**src/rtl/adc_scan.sv**
```systemverilog
// -----------------------------------------------------------------------------
// adc_scan
// Round-robin scanner for a 12-bit SPI ADC (MCP3204-style single-ended
// command). Each frame selects one channel, clocks 19 SCK periods, keeps the
// last 12 MISO samples (MSB first) and writes them to that channel's result
// register.
//
// Parameters
//   DIV  SCK half-period in clk cycles (2..255)
//   NCH  number of scanned channels (1..4)
//
// Ports
//   clk        system clock
//   reset      synchronous active-low reset
//   ena        continuous-scan enable
//   adc_cs     SPI chip select, active low
//   adc_si     SPI MOSI (command bits)
//   adc_clk    SPI SCK, idle low
//   adc_so     SPI MISO
//   a0..a3     latest result per channel
//   valid      one-clk strobe on a result update
//   valid_ch   channel index of the update flagged by valid
//   busy       high whenever the scanner is not idle
//
// Build option
//   ADC_FILT_EN  when defined, results pass through a first-order IIR
//                (a += (sample - a) >>> 2) instead of being stored directly.
// -----------------------------------------------------------------------------
module adc_scan #(
   parameter int DIV = 12,
   parameter int NCH = 4
) (
   input  logic        clk,
   input  logic        reset,
   input  logic        ena,
   output logic        adc_cs,
   output logic        adc_si,
   output logic        adc_clk,
   input  logic        adc_so,
   output logic [11:0] a0,
   output logic [11:0] a1,
   output logic [11:0] a2,
   output logic [11:0] a3,
   output logic        valid,
   output logic [1:0]  valid_ch,
   output logic        busy
);

   // state | meaning
   // IDLE  | CS high, waiting for ena
   // SETUP | CS low, SCK low for DIV clks before the first edge
   // SHIFT | 19 SCK periods of 2*DIV clks (low half, then high half)
   // HOLD  | CS low, SCK low for DIV clks; result written on exit
   // GAP   | CS high for 2*DIV clks; channel advances on exit
   typedef enum logic [2:0] {
      S_IDLE,
      S_SETUP,
      S_SHIFT,
      S_HOLD,
      S_GAP
   } state_t;

   localparam logic [8:0] T_HALF   = 9'(DIV - 1);
   localparam logic [8:0] T_PER    = 9'(2 * DIV - 1);
   localparam logic [8:0] T_RISE   = 9'(DIV);
   localparam logic [4:0] LAST_PER = 5'd18;
   localparam logic [1:0] LAST_CH  = 2'(NCH - 1);

   state_t      state, state_nx;
   logic [8:0]  tmr;
   logic        tc;
   logic [4:0]  per;
   logic [1:0]  ch;
   logic [11:0] sr;
   logic [11:0] a_r [4];
   logic [11:0] result;

   assign tc = (tmr == 9'd0);

   always_ff @(posedge clk) begin
      if (!reset) begin
         state    <= S_IDLE;
         tmr      <= '0;
         per      <= '0;
         ch       <= '0;
         sr       <= '0;
         valid    <= 1'b0;
         valid_ch <= '0;
         for (int i = 0; i < 4; i++) a_r[i] <= '0;
      end else begin
         state <= state_nx;
         valid <= 1'b0;
         case (state)
            S_IDLE: begin
               if (ena) tmr <= T_HALF;
            end
            S_SETUP: begin
               if (tc) begin
                  tmr <= T_PER;
                  per <= '0;
               end else begin
                  tmr <= tmr - 9'd1;
               end
            end
            S_SHIFT: begin
               // tmr == DIV is the clk on which SCK rises; all 19 samples are
               // shifted in, so only periods 7..18 survive in the 12-bit register.
               if (tmr == T_RISE) sr <= {sr[10:0], adc_so};
               if (tc) begin
                  if (per == LAST_PER) begin
                     tmr <= T_HALF;
                  end else begin
                     per <= per + 5'd1;
                     tmr <= T_PER;
                  end
               end else begin
                  tmr <= tmr - 9'd1;
               end
            end
            S_HOLD: begin
               if (tc) begin
                  tmr      <= T_PER;
                  a_r[ch]  <= result;
                  valid    <= 1'b1;
                  valid_ch <= ch;
               end else begin
                  tmr <= tmr - 9'd1;
               end
            end
            S_GAP: begin
               if (tc) begin
                  tmr <= T_HALF;
                  ch  <= (ch == LAST_CH) ? 2'd0 : ch + 2'd1;
               end else begin
                  tmr <= tmr - 9'd1;
               end
            end
            default: tmr <= '0;
         endcase
      end
   end

   always_comb begin
      state_nx = state;
      case (state)
         S_IDLE:  if (ena) state_nx = S_SETUP;
         S_SETUP: if (tc) state_nx = S_SHIFT;
         S_SHIFT: if (tc && per == LAST_PER) state_nx = S_HOLD;
         S_HOLD:  if (tc) state_nx = S_GAP;
         S_GAP:   if (tc) state_nx = ena ? S_SETUP : S_IDLE;
         default: state_nx = S_IDLE;
      endcase
   end

   always_comb begin
      busy    = (state != S_IDLE);
      adc_cs  = (state == S_IDLE) || (state == S_GAP);
      adc_clk = (state == S_SHIFT) && (tmr < T_RISE);
      adc_si  = 1'b0;
      if (state == S_SHIFT) begin
         case (per)
            5'd0, 5'd1: adc_si = 1'b1;
            5'd3:       adc_si = ch[1];
            5'd4:       adc_si = ch[0];
            default:    adc_si = 1'b0;
         endcase
      end
   end

`ifdef ADC_FILT_EN
   logic signed [12:0] diff;
   logic signed [12:0] step;
   always_comb begin
      diff   = $signed({1'b0, sr}) - $signed({1'b0, a_r[ch]});
      step   = diff >>> 2;
      result = a_r[ch] + step[11:0];
   end
`else
   always_comb begin
      result = sr;
   end
`endif

   assign a0 = a_r[0];
   assign a1 = a_r[1];
   assign a2 = a_r[2];
   assign a3 = a_r[3];

endmodule

```
**config.mk**
```make
export PLATFORM = ihp-sg13g2
export DESIGN_NAME = adc_scan
export DESIGN_NICKNAME = d
export VERILOG_FILES = /design/src/rtl/adc_scan.sv
export SDC_FILE = /design/constraint.sdc
export NUM_CORES = 1
export LEC_CHECK = 0
export ABC_AREA = 1
export BUFFER_PORTS_ARGS = -buffer_cell sg13g2_buf_2
export CORE_ASPECT_RATIO = 1.5
export CORE_MARGIN = 24
export CORE_UTILIZATION = 58
export CTS_BUF_LIST = sg13g2_buf_4 sg13g2_buf_8
export CTS_CLUSTER_DIAMETER = 30
export CTS_CLUSTER_SIZE = 7
export DETAILED_ROUTE_END_ITERATION = 10
export PLACE_DENSITY = 0.93
export SKIP_CTS_REPAIR_TIMING = 1
export SLEW_MARGIN = 20
export SYNTH_ARGS = -nofsm -noshare
export SYNTH_HDL_FRONTEND = slang
export SYNTH_SLANG_ARGS = --single-unit
export TNS_END_PERCENT = 50
```
**constraint.sdc**
```tcl
create_clock -name clk -period 1.4 [get_ports clk]
set_input_delay 0.28 -clock clk [delete_from_list [all_inputs] [get_ports clk]]
set_output_delay 0.28 -clock clk [all_outputs]
set_load 0.02 [all_outputs]
```
==> results of run 1 <==
## cells by family after synthesis
logic type	count (synthesis)	share of synthesized area, %
AOI/OAI and AO/OA	49	6.23
xor gates and xnor gates	2	0.407
buffers and inverters	42	4.09
DFF	82	56.3
other	1	0.102
and+or+nand+nor	293	32.9
## metal layers
metal	global-route usage (%)	vias to the layer above	part of all wire (%)
Metal5	0	-	0.17
Metal1	-	1933	-
Metal4	0.547	4	9.5
Metal3	9.86	241	34
Metal2	26.1	1825	56
## critical path: cells and delay by family (launching register included)
| family | cells | cell delay [ns] |
|---|---|---|
| compound gates | 1 | 0.08 |
| flops | 1 | 0.21 |
| simple gates | 2 | 0.21 |
| buf+inv | 3 | 0.27 |
## path summary, 6_finish.rpt
check                           slack [ns]  cells past startpoint                     from                      end
worst min-delay path                  0.14                      3                   adc_so   result[0]$_SDFFE_PN0P_
worst max-delay path                  0.02                      6    state[1]$_SDFFE_PN0P_                  adc_clk
worst min register to register        0.29                      2  a_r[2][1]$_SDFFCE_PN0P_  a_r[2][1]$_SDFFCE_PN0P_
worst max register to register        0.04                      8    state[1]$_SDFFE_PN0P_  a_r[2][7]$_SDFFCE_PN0P_
## synthesized netlist by cell type
cell and count:
sg13g2_xnor2_1 2, sg13g2_tiehi 1, sg13g2_buf_2 3, sg13g2_buf_1 9, sg13g2_buf_8 1, sg13g2_nand3_1 53, sg13g2_nor4_1 1, sg13g2_nand4_1 9
sg13g2_dfrbpq_1 82, sg13g2_nor3_2 2, sg13g2_inv_1 27, sg13g2_nor3_1 6, sg13g2_nor2_2 6, sg13g2_nor2_1 25, sg13g2_buf_4 2, sg13g2_nand2b_2 1
sg13g2_nand2b_1 2, sg13g2_nand2_2 1, sg13g2_nand2_1 176, sg13g2_nor2b_1 11, sg13g2_a21oi_1 39, sg13g2_o21ai_1 10
## stage by stage
step | cells | power (uW) | utilization (%) | TNS (ns)
6_report | 686 | 6470 | 76.9 | 0
5_1_grt | 686 | 6770 | 76.9 | -0.704
4_1_cts | 660 | 6280 | 74.3 | -0.316
3_5_place_dp | 629 | 4760 | 70.4 | -0.161
3_3_place_gp | 629 | 4710 | 70.4 | 0
2_1_floorplan | 550 | 4390 | - | 0
## sequential cells by signal, indices dropped and copies added, names as in the netlist
register  flops
ch            2
valid_ch      2
result       12
state         3
tmr           9
a_r          48
valid         1
per           5
## cell type report
cell class	instances	area [sq um]
Timing Repair Buffer	120	1070
Sequential cell	82	4030
Tie cell	82	595
Clock inverter	14	76.2
Fill cell	485	2760
Multi-Input combinational cell	344	2870
Clock buffer	17	392
Inverter	27	152
## cells in the final DEF (no fill, tap or decap)
cell,Yosys,layout
sg13g2_dfrbpq_1,82,75
sg13g2_buf_8,1,20
sg13g2_o21ai_1,10,10
sg13g2_nor4_1,1,1
sg13g2_nand2_1,176,174
sg13g2_nand2b_2,1,1
sg13g2_dfrbpq_2,0,7
sg13g2_nand4_1,9,9
sg13g2_inv_1,27,40
sg13g2_nand2b_1,2,2
sg13g2_nor3_1,6,5
sg13g2_nor3_2,2,3
sg13g2_buf_2,3,65
sg13g2_nor2b_1,11,7
sg13g2_a21oi_1,39,36
sg13g2_tiehi,1,82
sg13g2_nand2_2,1,3
sg13g2_buf_4,2,3
sg13g2_inv_4,0,1
sg13g2_nor2b_2,0,4
sg13g2_nor2_1,25,24
sg13g2_nor2_2,6,7
sg13g2_nand3_1,53,53
sg13g2_a21oi_2,0,3
sg13g2_xnor2_1,2,2
sg13g2_buf_1,9,49
## report_power, final
group	internal, uW	switching (uW)
Clock	892	648
Combinational	518	908
Sequential	3390	112
==> reports/qor.json, run 1 <==
{
  "result_of_the_run": "finished with violations",
  "failed_checks": "fanout limit",
  "synth_seq_area_share_pct": 56.3,
  "drt-initial-drc-count": 391,
  "critPathArrivalTime_ns": 1.10,
  "setup_ws_ns": 0.0184,
  "final.setup_skew_ns": 0.00794,
  "drive_above_1_share_pct": 17.1,
  "placer_congestion": 0.530,
  "postSynthCellCount": 469,
  "die_x_microns": 139,
  "clock_tree_from_tritoncts": "built",
  "maxSlewHeadroom_pct": 87.1,
  "wl_mm": 16.8,
  "cts.sink_count": 82,
  "grt_pass1_wl_mm": 24.1,
  "wire_length_on_metal2_mm": 9.45,
  "place_ws_ns": -0.0536,
  "cp-end-kind": "output pin",
  "cp.required_ns": 1.12,
  "worst_hold_slack_ns": 0.137,
  "tapcell.inserted": 0,
  "crit_path_max_incr_delay_ns": 0.21,
  "insertion_delay_ns": 0.34,
  "drt-vias-per-instance": 5.84,
  "crit_chain": "inv_4, nor3_2, buf_2, nand2_2, a21oi_2, buf_8",
  "drt_first_pass_iters": 4,
  "crit_type": "reg2out",
  "grt_pass1_vias": 3545,
  "pin_count_of_the_biggest_net_entering_global_routing": 17,
  "synth_area_per_cell_sq_um": 15.2,
  "grt_setup_unrepaired": "true",
  "post-synth-top-area-fraction_pct": 56.3,
  "yosys_warnings": 1,
  "antenna_violating_nets_post_route": 0,
  "worst_path_max_delay_cell": "sg13g2_dfrbpq_2",
  "maxCapViolations": 0,
  "std_cell_rows": 35,
  "synth_cell_type_count": 22,
  "final_cell_area_sq_um": 9180,
  "hp-class": "in2reg",
  "pins_over_their_fanout_limit": 1,
  "floorplan_die_area_sq_um": 25500,
  "power-per-cell-area_nw_per_um2": 705,
  "power_leakage_uw": 0.232,
  "clk_pin_slew_ns": 0.04,
  "hold_viol": 0,
  "portBuffers": 58,
  "timing.final.crit_share_pct": 98.7,
  "synth.cell_area_sq_um": 7130,
  "number_of_diodes": 0,
  "areaGrowthSynthToFinish_pct": 28.7,
  "postSynthRegisterBits": 82,
  "cts_buffers": 17,
  "tightest_slew_ns": 0.324,
  "via_count": 4003,
  "timing.critical_path.from_type": "register",
  "finalNetCount": 678,
  "post_synth_main_area_contributors": "sg13g2_dfrbpq_1 56%, sg13g2_nand2_1 18%, sg13g2_nand3_1 6.7%, sg13g2_a21oi_1 5.0%, sg13g2_nor2_1 2.5%",
  "vdd_ir_drop_max_v": 0.0161,
  "drcViolationCount": 0,
  "placedInstanceArea_sq_um": 8410,
  "largest_buffer_count_on_any_clock_path": 2,
  "io_pins": 59,
  "grt_overflow_total": 0,
  "global_route.usage.total_pct": 8.58,
  "timing.fmax_ghz": 0.724,
  "hpwlAfterDp_mm": 12.1,
  "dr_wl_metal4_mm": 1.59,
  "floorplan.initialDensity_pct": 59.8,
  "antenna_violations_before_repair": 0,
  "cp_max_fo": 4,
  "die_h_microns": 184,
  "wire_per_inst_microns": 24.5,
  "wl_metal3_mm": 5.76,
  "report.final.slew_viol_count": 0,
  "period_minus_slack_ns": 1.38,
  "post-synth-top-area-cell": "sg13g2_dfrbpq_1",
  "htree_levels": 4,
  "cts_root_buffer": "sg13g2_buf_4",
  "setup_viol": 0,
  "placeableCoreArea_sq_um": 11900
}
Note: power is estimated with default switching activity, not from simulation.
==> run 2, diff against run 1 <==
- ABC_AREA: 1 -> 0
==> reports/qor.json, run 2 <==
{
  "worst_hold_slack": {"value": 0.126, "unit": "ns", "change": "-0.0106 ns"},
  "drt-vias-per-instance": {"value": 5.99, "change": "+2.6%"},
  "placeableCoreArea": {"value": 12100, "unit": "sq um", "change": "+1.1%"},
  "result_of_the_run": "finished with violations",
  "period_minus_slack": {"value": 1.49, "unit": "ns", "change": "+0.108 ns"},
  "wire_per_inst": {"value": 26.7, "unit": "microns", "change": "+9.0%"},
  "power_leakage": {"value": 0.244, "unit": "uW", "change": "+5.1%"},
  "wl": {"value": 16.8, "unit": "mm", "change": "-0.40%"},
  "vdd_ir_drop_max": {"value": 0.00643, "unit": "V", "change": "-60%"},
  "yosys_warnings": {"value": 1, "change": "unchanged"},
  "post-synth-top-area-fraction": {"value": 55.4, "unit": "%", "change": "-0.96 points"},
  "largest-register": "a_r",
  "report.final.slew_viol_count": {"value": 0, "change": "unchanged"},
  "setup_viol": {"value": 16, "change": "+16"},
  "antenna_violations_before_repair": {"value": 0, "change": "unchanged"},
  "timing.final.crit_share": {"value": 106, "unit": "%", "change": "+7.7 points"},
  "std_cell_rows": {"value": 35, "change": "unchanged"},
  "post_synth_main_area_contributors": "sg13g2_dfrbpq_1 55%, sg13g2_nand2_1 7.2%, sg13g2_o21ai_1 5.9%, sg13g2_mux2_1 3.8%, sg13g2_a21oi_1 3.1%",
  "placer_congestion": {"value": 0.519, "change": "-2.1%"},
  "pin_count_of_the_biggest_net_entering_global_routing": {"value": 17, "change": "unchanged"},
  "synth_cell_type_count": {"value": 35, "change": "+59%"},
  "via_count": {"value": 3754, "change": "-6.2%"},
  "floorplan.initialDensity": {"value": 60.2, "unit": "%", "change": "+0.39 points"},
  "maxCapViolations": {"value": 0, "change": "unchanged"},
  "antenna_violating_nets_post_route": {"value": 0, "change": "unchanged"},
  "drcViolationCount": {"value": 0, "change": "unchanged"},
  "fin_total_pwr": {"value": 6140, "unit": "uW", "change": "-5.1%"},
  "grt_overflow_total": {"value": 0, "change": "unchanged"},
  "failed_checks": "fanout limit, setup timing",
  "cts_root_buffer": "sg13g2_buf_4",
  "largest_register_ff_count": {"value": 48, "change": "unchanged"},
  "drt_first_pass_iters": {"value": 5, "change": "+1"},
  "synth.cell_area": {"value": 7260, "unit": "sq um", "change": "+1.7%"},
  "areaGrowthSynthToFinish_pct": 29.8,
  "crit_type": "reg2reg",
  "tightest_slew": {"value": 0.299, "unit": "ns", "change": "-0.0251 ns"},
  "cp-end-kind": "register",
  "htree_levels": {"value": 4, "change": "unchanged"},
  "critPathArrivalTime": {"value": 1.69, "unit": "ns", "change": "+0.59 ns"},
  "timing.fmax": {"value": 0.671, "unit": "GHz", "change": "-7.2%"},
  "crit_chain": "or4_2, or3_2, buf_8, nor4_2, buf_8, buf_16, buf_16, nand2_2, o21ai_1",
  "synth_area_per_cell": {"value": 17.4, "unit": "sq um", "change": "+14%"},
  "hold_viol": {"value": 0, "change": "unchanged"},
  "largest_buffer_count_on_any_clock_path": {"value": 2, "change": "unchanged"},
  "timing.critical_path.from_type": "register",
  "top_library_cells_by_usage_in_the_layout_fill_and_taps_aside": "82 x sg13g2_tiehi, 80 x sg13g2_dfrbpq_1, 68 x sg13g2_buf_2",
  "pins_over_their_fanout_limit": {"value": 1, "change": "unchanged"},
  "postSynthCellCount": {"value": 417, "change": "-11%"},
  "postSynthRegisterBits": {"value": 82, "change": "unchanged"},
  "io_pins": {"value": 59, "change": "unchanged"},
  "tapcell.inserted": {"value": 0, "change": "unchanged"},
  "maxSlewHeadroom": {"value": 88.1, "unit": "%", "change": "+1.0 points"},
  "drive_above_1_share": {"value": 22.5, "unit": "%", "change": "+5.4 points"},
  "cp_max_fo": {"value": 5, "change": "+1"},
  "global_route.usage.total": {"value": 8.20, "unit": "%", "change": "-0.38 points"},
  "finalNetCount": {"value": 619, "change": "-8.7%"},
  "final.setup_skew": {"value": 0.00864, "unit": "ns", "change": "+0.000699 ns"},
  "drt-initial-drc-count": {"value": 351, "change": "-10%"},
  "insertion_delay": {"value": 0.34, "unit": "ns", "change": "about the same"},
  "power-per-cell-area": {"value": 652, "unit": "nW/um^2", "change": "-7.5%"},
  "cp.required": {"value": 1.60, "unit": "ns", "change": "+0.48 ns"},
  "area.sequential": {"value": 4020, "unit": "sq um", "change": "-0.23%"},
  "grt_pass1_wl": {"value": 23.4, "unit": "mm", "change": "-2.7%"},
  "die_h": {"value": 185, "unit": "microns", "change": "+0.63%"},
  "synth_seq_area_share": {"value": 55.4, "unit": "%", "change": "-0.96 points"},
  "cts_buffers": {"value": 17, "change": "unchanged"},
  "netlist_top_cells_count": "82 x sg13g2_dfrbpq_1, 72 x sg13g2_nand2_1, 47 x sg13g2_o21ai_1",
  "multiInputGateArea": {"value": 2820, "unit": "sq um", "change": "-1.6%"},
  "worst_path_max_delay_cell": "sg13g2_or4_2",
  "cp.buffers_inverters": {"value": 4, "change": "+1"},
  "number_of_diodes": {"value": 0, "change": "unchanged"},
  "cts.sink_count": {"value": 82, "change": "unchanged"},
  "clk_pin_slew": {"value": 0.04, "unit": "ns", "change": "about the same"},
  "yosys_most_used_dff": "sg13g2_dfrbpq_1",
  "clock_tree_from_tritoncts": "built",
  "portBuffers": {"value": 58, "change": "unchanged"},
  "setup_ws": {"value": -0.0895, "unit": "ns", "change": "-0.108 ns"},
  "grt_pass1_vias": {"value": 3391, "change": "-4.3%"},
  "hp-class": "in2reg",
  "crit_path_max_incr_delay": {"value": 0.26, "unit": "ns", "change": "+0.05 ns"},
  "hpwlAfterDp": {"value": 11.5, "unit": "mm", "change": "-4.4%"},
  "synth_most_common_cell": "sg13g2_dfrbpq_1",
  "nFillCells": {"value": 428, "change": "-12%"},
  "crit_family": "simple AND/OR/NAND/NOR gates",
  "floorplan_die_area": {"value": 25800, "unit": "sq um", "change": "+1.2%"},
  "most_common_library_cell_in_the_layout_ignoring_fill_and_taps": "sg13g2_tiehi",
  "grt_setup_unrepaired": "true",
  "die_x": {"value": 139, "unit": "microns", "change": "+0.56%"},
  "post-synth-top-area-cell": "sg13g2_dfrbpq_1"
}
==> run 2: changes by cell type after synthesis, moves of 13 or more <==
cell | previous run | this run
sg13g2_nand2_1 | 176 | 72
sg13g2_a21oi_1 | 39 | 25
sg13g2_o21ai_1 | 10 | 47
sg13g2_nand2_2 | 1 | 16
sg13g2_mux2_1 | 0 | 15
sg13g2_nand3_1 | 53 | 5
sg13g2_nand2b_1 | 2 | 17
sg13g2_and2_1 | 0 | 13
==> run 2: final cells by class <==
type / count / share of cell area [%]
clock inverters: 14 / 0.809
flip-flops and latches: 82 / 42.7
inverters: 25 / 1.46
multi-input cells: 282 / 30.0
repair buffers: 125 / 14.6
clock buffers: 17 / 4.16
tie cells: 82 / 6.32
==> run 2: per-stage QoR <==
stage,cells,setup TNS [ns],worst slack [ns],cell area [sq um],util (%)
6_report,627,-0.499,-0.0895,9420,78.1
4_1_cts,617,-1.59,-0.136,8980,74.5
5_1_grt,627,-1.91,-0.151,9420,78.1
3_5_place_dp,586,-0.936,-0.132,8510,70.6
2_1_floorplan,498,0,0.0107,7850,-
3_3_place_gp,586,-0.187,-0.0445,8510,70.6
==> run 2: path summary, 6_finish.rpt <==
| kind | from | end | slack [ns] | cells after the start |
|---|---|---|---|---|
| hold reg to reg | tmr[8]$_SDFFE_PN0P_ | tmr[8]$_SDFFE_PN0P_ | 0.29 | 2 |
| setup / recovery | tmr[8]$_SDFFE_PN0P_ | a_r[1][0]$_SDFFCE_PN0P_ | -0.09 | 9 |
| setup reg to reg | tmr[8]$_SDFFE_PN0P_ | a_r[1][0]$_SDFFCE_PN0P_ | -0.09 | 9 |
| hold / removal | adc_so | result[0]$_SDFFE_PN0P_ | 0.13 | 3 |
==> run 2: logic make-up after synthesis <==
group                  share of synthesized area, %
XOR/XNOR                                       1.80
flip-flops                                     55.4
other                                         0.100
buffers and inverters                          6.60
multiplexers                                   3.75
AO/OA/AOI/OAI                                  10.4
AND/OR/NAND/NOR                                22.0
==> run 2: layer usage <==
layer | wire (microns) | vias up | GRT usage (%)
Metal1 | - | 1793 | -
Metal2 | 9380 | 1739 | 24.5
Metal3 | 5850 | 220 | 9.75
Metal4 | 1530 | 2 | 0.525
Metal5 | 2 | - | 0
==> run 2: tightest hold or removal path, delay by kind of cell <==
family,cells,cell delay (ns)
AOI/OAI and AO/OA,1,0.05
and+or+nand+nor,1,0.03
buffers and inverters,1,0.06
==> run 2: power breakdown <==
part	internal [uW]	switching, uW
clock network	892	671
registers	3320	41.7
logic	514	702
total	4720	1410
==> run 3, diff against run 2 <==
--- a/config.mk
+++ b/config.mk
@@ -11,3 +11,3 @@
 export CORE_MARGIN = 24
-export CORE_UTILIZATION = 58
+export CORE_UTILIZATION = 38
 export CTS_BUF_LIST = sg13g2_buf_4 sg13g2_buf_8
@@ -16,3 +16,3 @@
 export DETAILED_ROUTE_END_ITERATION = 10
-export PLACE_DENSITY = 0.93
+export PLACE_DENSITY = 0.68
 export SKIP_CTS_REPAIR_TIMING = 1
==> constraint.sdc (replaced) <==
create_clock -name clk -period 1.4 [get_ports clk]
set_input_delay 0.07 -clock clk [delete_from_list [all_inputs] [get_ports clk]]
set_output_delay 0.07 -clock clk [all_outputs]
set_load 0.02 [all_outputs]
==> reports/qor.json, run 3 (synthesis gave the netlist of run 2 again) <==
{
  "grt_setup_unrepaired": "true",
  "drt-initial-drc-count": {"value": 164, "change": "-53%"},
  "failed_checks": "fanout limit",
  "antenna_violating_nets_post_route": {"value": 0, "change": "unchanged"},
  "regToRegEndpoint": "a_r[1][2]$_SDFFCE_PN0P_",
  "hp-class": "in2reg",
  "drt_first_pass_iters": {"value": 4, "change": "-1"},
  "largest_buffer_count_on_any_clock_path": {"value": 2, "change": "unchanged"},
  "maxCapViolations": {"value": 0, "change": "unchanged"},
  "vdd_ir_drop_max": {"value": 0.00761, "unit": "V", "change": "+18%"},
  "cp_max_fo": {"value": 8, "change": "+3"},
  "crit_type": "reg2reg",
  "cp-end-kind": "register",
  "largest_register_ff_count": {"value": 48, "change": "unchanged"},
  "top_library_cells_by_usage_in_the_layout_fill_and_taps_aside": "82 x sg13g2_dfrbpq_1, 82 x sg13g2_tiehi, 72 x sg13g2_nand2_1",
  "drcViolationCount": {"value": 0, "change": "unchanged"},
  "die_x": {"value": 161, "unit": "microns", "change": "+15%"},
  "wl": {"value": 14.6, "unit": "mm", "change": "-13%"},
  "placer_congestion": {"value": 0.510, "change": "-1.7%"},
  "period_minus_slack": {"value": 1.36, "unit": "ns", "change": "-0.128 ns"},
  "hpwlAfterDp": {"value": 11.5, "unit": "mm", "change": "-0.68%"},
  "floorplan_die_area": {"value": 34900, "unit": "sq um", "change": "+36%"},
  "hold_viol": {"value": 0, "change": "unchanged"},
  "areaGrowthSynthToFinish_pct": 25.4,
  "final.setup_skew": {"value": 0.00355, "unit": "ns", "change": "-0.00509 ns"},
  "pin_count_of_the_biggest_net_entering_global_routing": {"value": 17, "change": "unchanged"},
  "tightest_slew": {"value": 0.314, "unit": "ns", "change": "+0.0153 ns"},
  "antenna_violations_before_repair": {"value": 0, "change": "unchanged"},
  "htree_levels": {"value": 4, "change": "unchanged"},
  "reg2reg_depth": {"value": 8, "change": "-1"},
  "hold-path-endpoint": "result[0]$_SDFFE_PN0P_",
  "cts.sink_count": {"value": 82, "change": "unchanged"},
  "insertion_delay": {"value": 0.23, "unit": "ns", "change": "-0.11 ns"},
  "report.final.slew_viol_count": {"value": 0, "change": "unchanged"},
  "r2r_start": "tmr[8]$_SDFFE_PN0P_",
  "min_delay_path_depth": {"value": 3, "change": "unchanged"},
  "wire_per_inst": {"value": 23.5, "unit": "microns", "change": "-12%"},
  "drt-vias-per-instance": {"value": 5.33, "change": "-11%"},
  "result_of_the_run": "finished with violations",
  "worstHoldStart": "adc_so",
  "cp.required": {"value": 1.50, "unit": "ns", "change": "-0.10 ns"},
  "placeableCoreArea": {"value": 18800, "unit": "sq um", "change": "+55%"},
  "final_util": {"value": 48.5, "unit": "%", "change": "-30 points"},
  "std_cell_rows": {"value": 44, "change": "+26%"},
  "finalNetCount": {"value": 612, "change": "-1.1%"},
  "grt_pass1_wl": {"value": 22.7, "unit": "mm", "change": "-3.3%"},
  "clk_pin_slew": {"value": 0.03, "unit": "ns", "change": "about the same"},
  "critPathArrivalTime": {"value": 1.46, "unit": "ns", "change": "-0.23 ns"},
  "portBuffers": {"value": 58, "change": "unchanged"},
  "largest-register": "a_r",
  "timing.fmax": {"value": 0.734, "unit": "GHz", "change": "+9.4%"},
  "via_count": {"value": 3306, "change": "-12%"},
  "regToRegSetupSlack": {"value": 0.04, "unit": "ns", "change": "+0.13 ns"},
  "pins_over_their_fanout_limit": {"value": 1, "change": "unchanged"},
  "cts_root_buffer": "sg13g2_buf_8",
  "power-per-cell-area": {"value": 664, "unit": "nW/um^2", "change": "+1.9%"},
  "grt_pass1_vias": {"value": 3300, "change": "-2.7%"},
  "global_route.usage.total": {"value": 5.78, "unit": "%", "change": "-2.4 points"},
  "timing.final.crit_share": {"value": 97.3, "unit": "%", "change": "-9.1 points"},
  "floorplan.initialDensity": {"value": 38.7, "unit": "%", "change": "-21 points"},
  "cts_buffers": {"value": 17, "change": "unchanged"},
  "timing.critical_path.from_type": "register",
  "grt_overflow_total": {"value": 0, "change": "unchanged"},
  "io_pins": {"value": 59, "change": "unchanged"},
  "drive_above_1_share": {"value": 19.2, "unit": "%", "change": "-3.3 points"},
  "fin_total_pwr": {"value": 6050, "unit": "uW", "change": "-1.5%"},
  "maxSlewHeadroom": {"value": 87.5, "unit": "%", "change": "-0.61 points"},
  "tapcell.inserted": {"value": 0, "change": "unchanged"},
  "setup_viol": {"value": 0, "change": "-16"},
  "worst_hold_slack": {"value": 0.0389, "unit": "ns", "change": "-0.0870 ns"},
  "die_h": {"value": 217, "unit": "microns", "change": "+17%"},
  "number_of_diodes": {"value": 0, "change": "unchanged"},
  "power_leakage": {"value": 0.642, "unit": "uW", "change": "+160%"},
  "clock_tree_from_tritoncts": "built"
}
[run 3: cell count changes in the layout (fill, tap and decap cells not counted), moves of 2 or more]
cell	change
sg13g2_nand2_1	+6
sg13g2_nand2_2	-6
sg13g2_buf_16	-4
sg13g2_buf_1	+3
sg13g2_buf_8	-3
sg13g2_nor2_1	+3
sg13g2_nor2_2	-3
sg13g2_buf_2	-2
sg13g2_dfrbpq_1	+2
sg13g2_dfrbpq_2	-2
[run 3: critical path, cell delays in order (launching register included)]
cell and delay, ns:
sg13g2_dfrbpq_1 0.18, sg13g2_or4_2 0.25, sg13g2_or3_2 0.23, sg13g2_buf_4 0.11, sg13g2_nor4_2 0.13, sg13g2_buf_8 0.13, sg13g2_buf_8 0.08, sg13g2_nand2_1 0.06
sg13g2_o21ai_1 0.06
[run 3: where the power goes]
group / total [uW] / switching (uW) / internal [uW]
Combinational: 1110 / 650 / 455
Clock: 1560 / 650 / 914
Sequential: 3380 / 55.1 / 3320
[run 3: worst max-delay path by stage]
stage                   startpoint                      end  slack, ns  cells past startpoint
6_report       tmr[8]$_SDFFE_PN0P_  a_r[1][2]$_SDFFCE_PN0P_       0.04                      8
2_1_floorplan  tmr[0]$_SDFFE_PN0P_  a_r[1][4]$_SDFFCE_PN0P_       0.01                      9
4_1_cts        tmr[8]$_SDFFE_PN0P_   result[7]$_SDFFE_PN0P_      -0.05                      8
3_3_place_gp   tmr[8]$_SDFFE_PN0P_  a_r[2][9]$_SDFFCE_PN0P_       0.05                      6
5_1_grt        tmr[8]$_SDFFE_PN0P_  a_r[1][2]$_SDFFCE_PN0P_      -0.02                      8
3_5_place_dp   tmr[8]$_SDFFE_PN0P_   result[7]$_SDFFE_PN0P_      -0.03                      8
[run 3: per-layer routing]
metal,GRT usage [%],wire length [microns],vias up,part of all wire (%)
Metal5,0,0,-,0
Metal4,0.0128,480,0,3.3
Metal3,7.14,5270,63,36
Metal2,17.1,8820,1472,61
Metal1,-,-,1771,-
[run 3: cell type report]
class                      instances  area, sq um
timing repair buffer             118         1100
clock inverter                    14         76.2
fill                            1124         9660
tie                               82          595
inverter                          25          136
multi-input combinational        282         2770
sequential                        82         4020
clock buffer                      17          401
[run 3: stage by stage]
stage	setup slack, ns	cells	area, sq um	setup TNS [ns]
3_3_place_gp	0.0501	581	8520	0
2_1_floorplan	0.0107	498	7850	0
3_5_place_dp	-0.0335	582	8530	-0.108
4_1_cts	-0.0478	613	9000	-0.307
5_1_grt	-0.0248	620	9100	-0.139
6_report	0.0381	620	9100	0
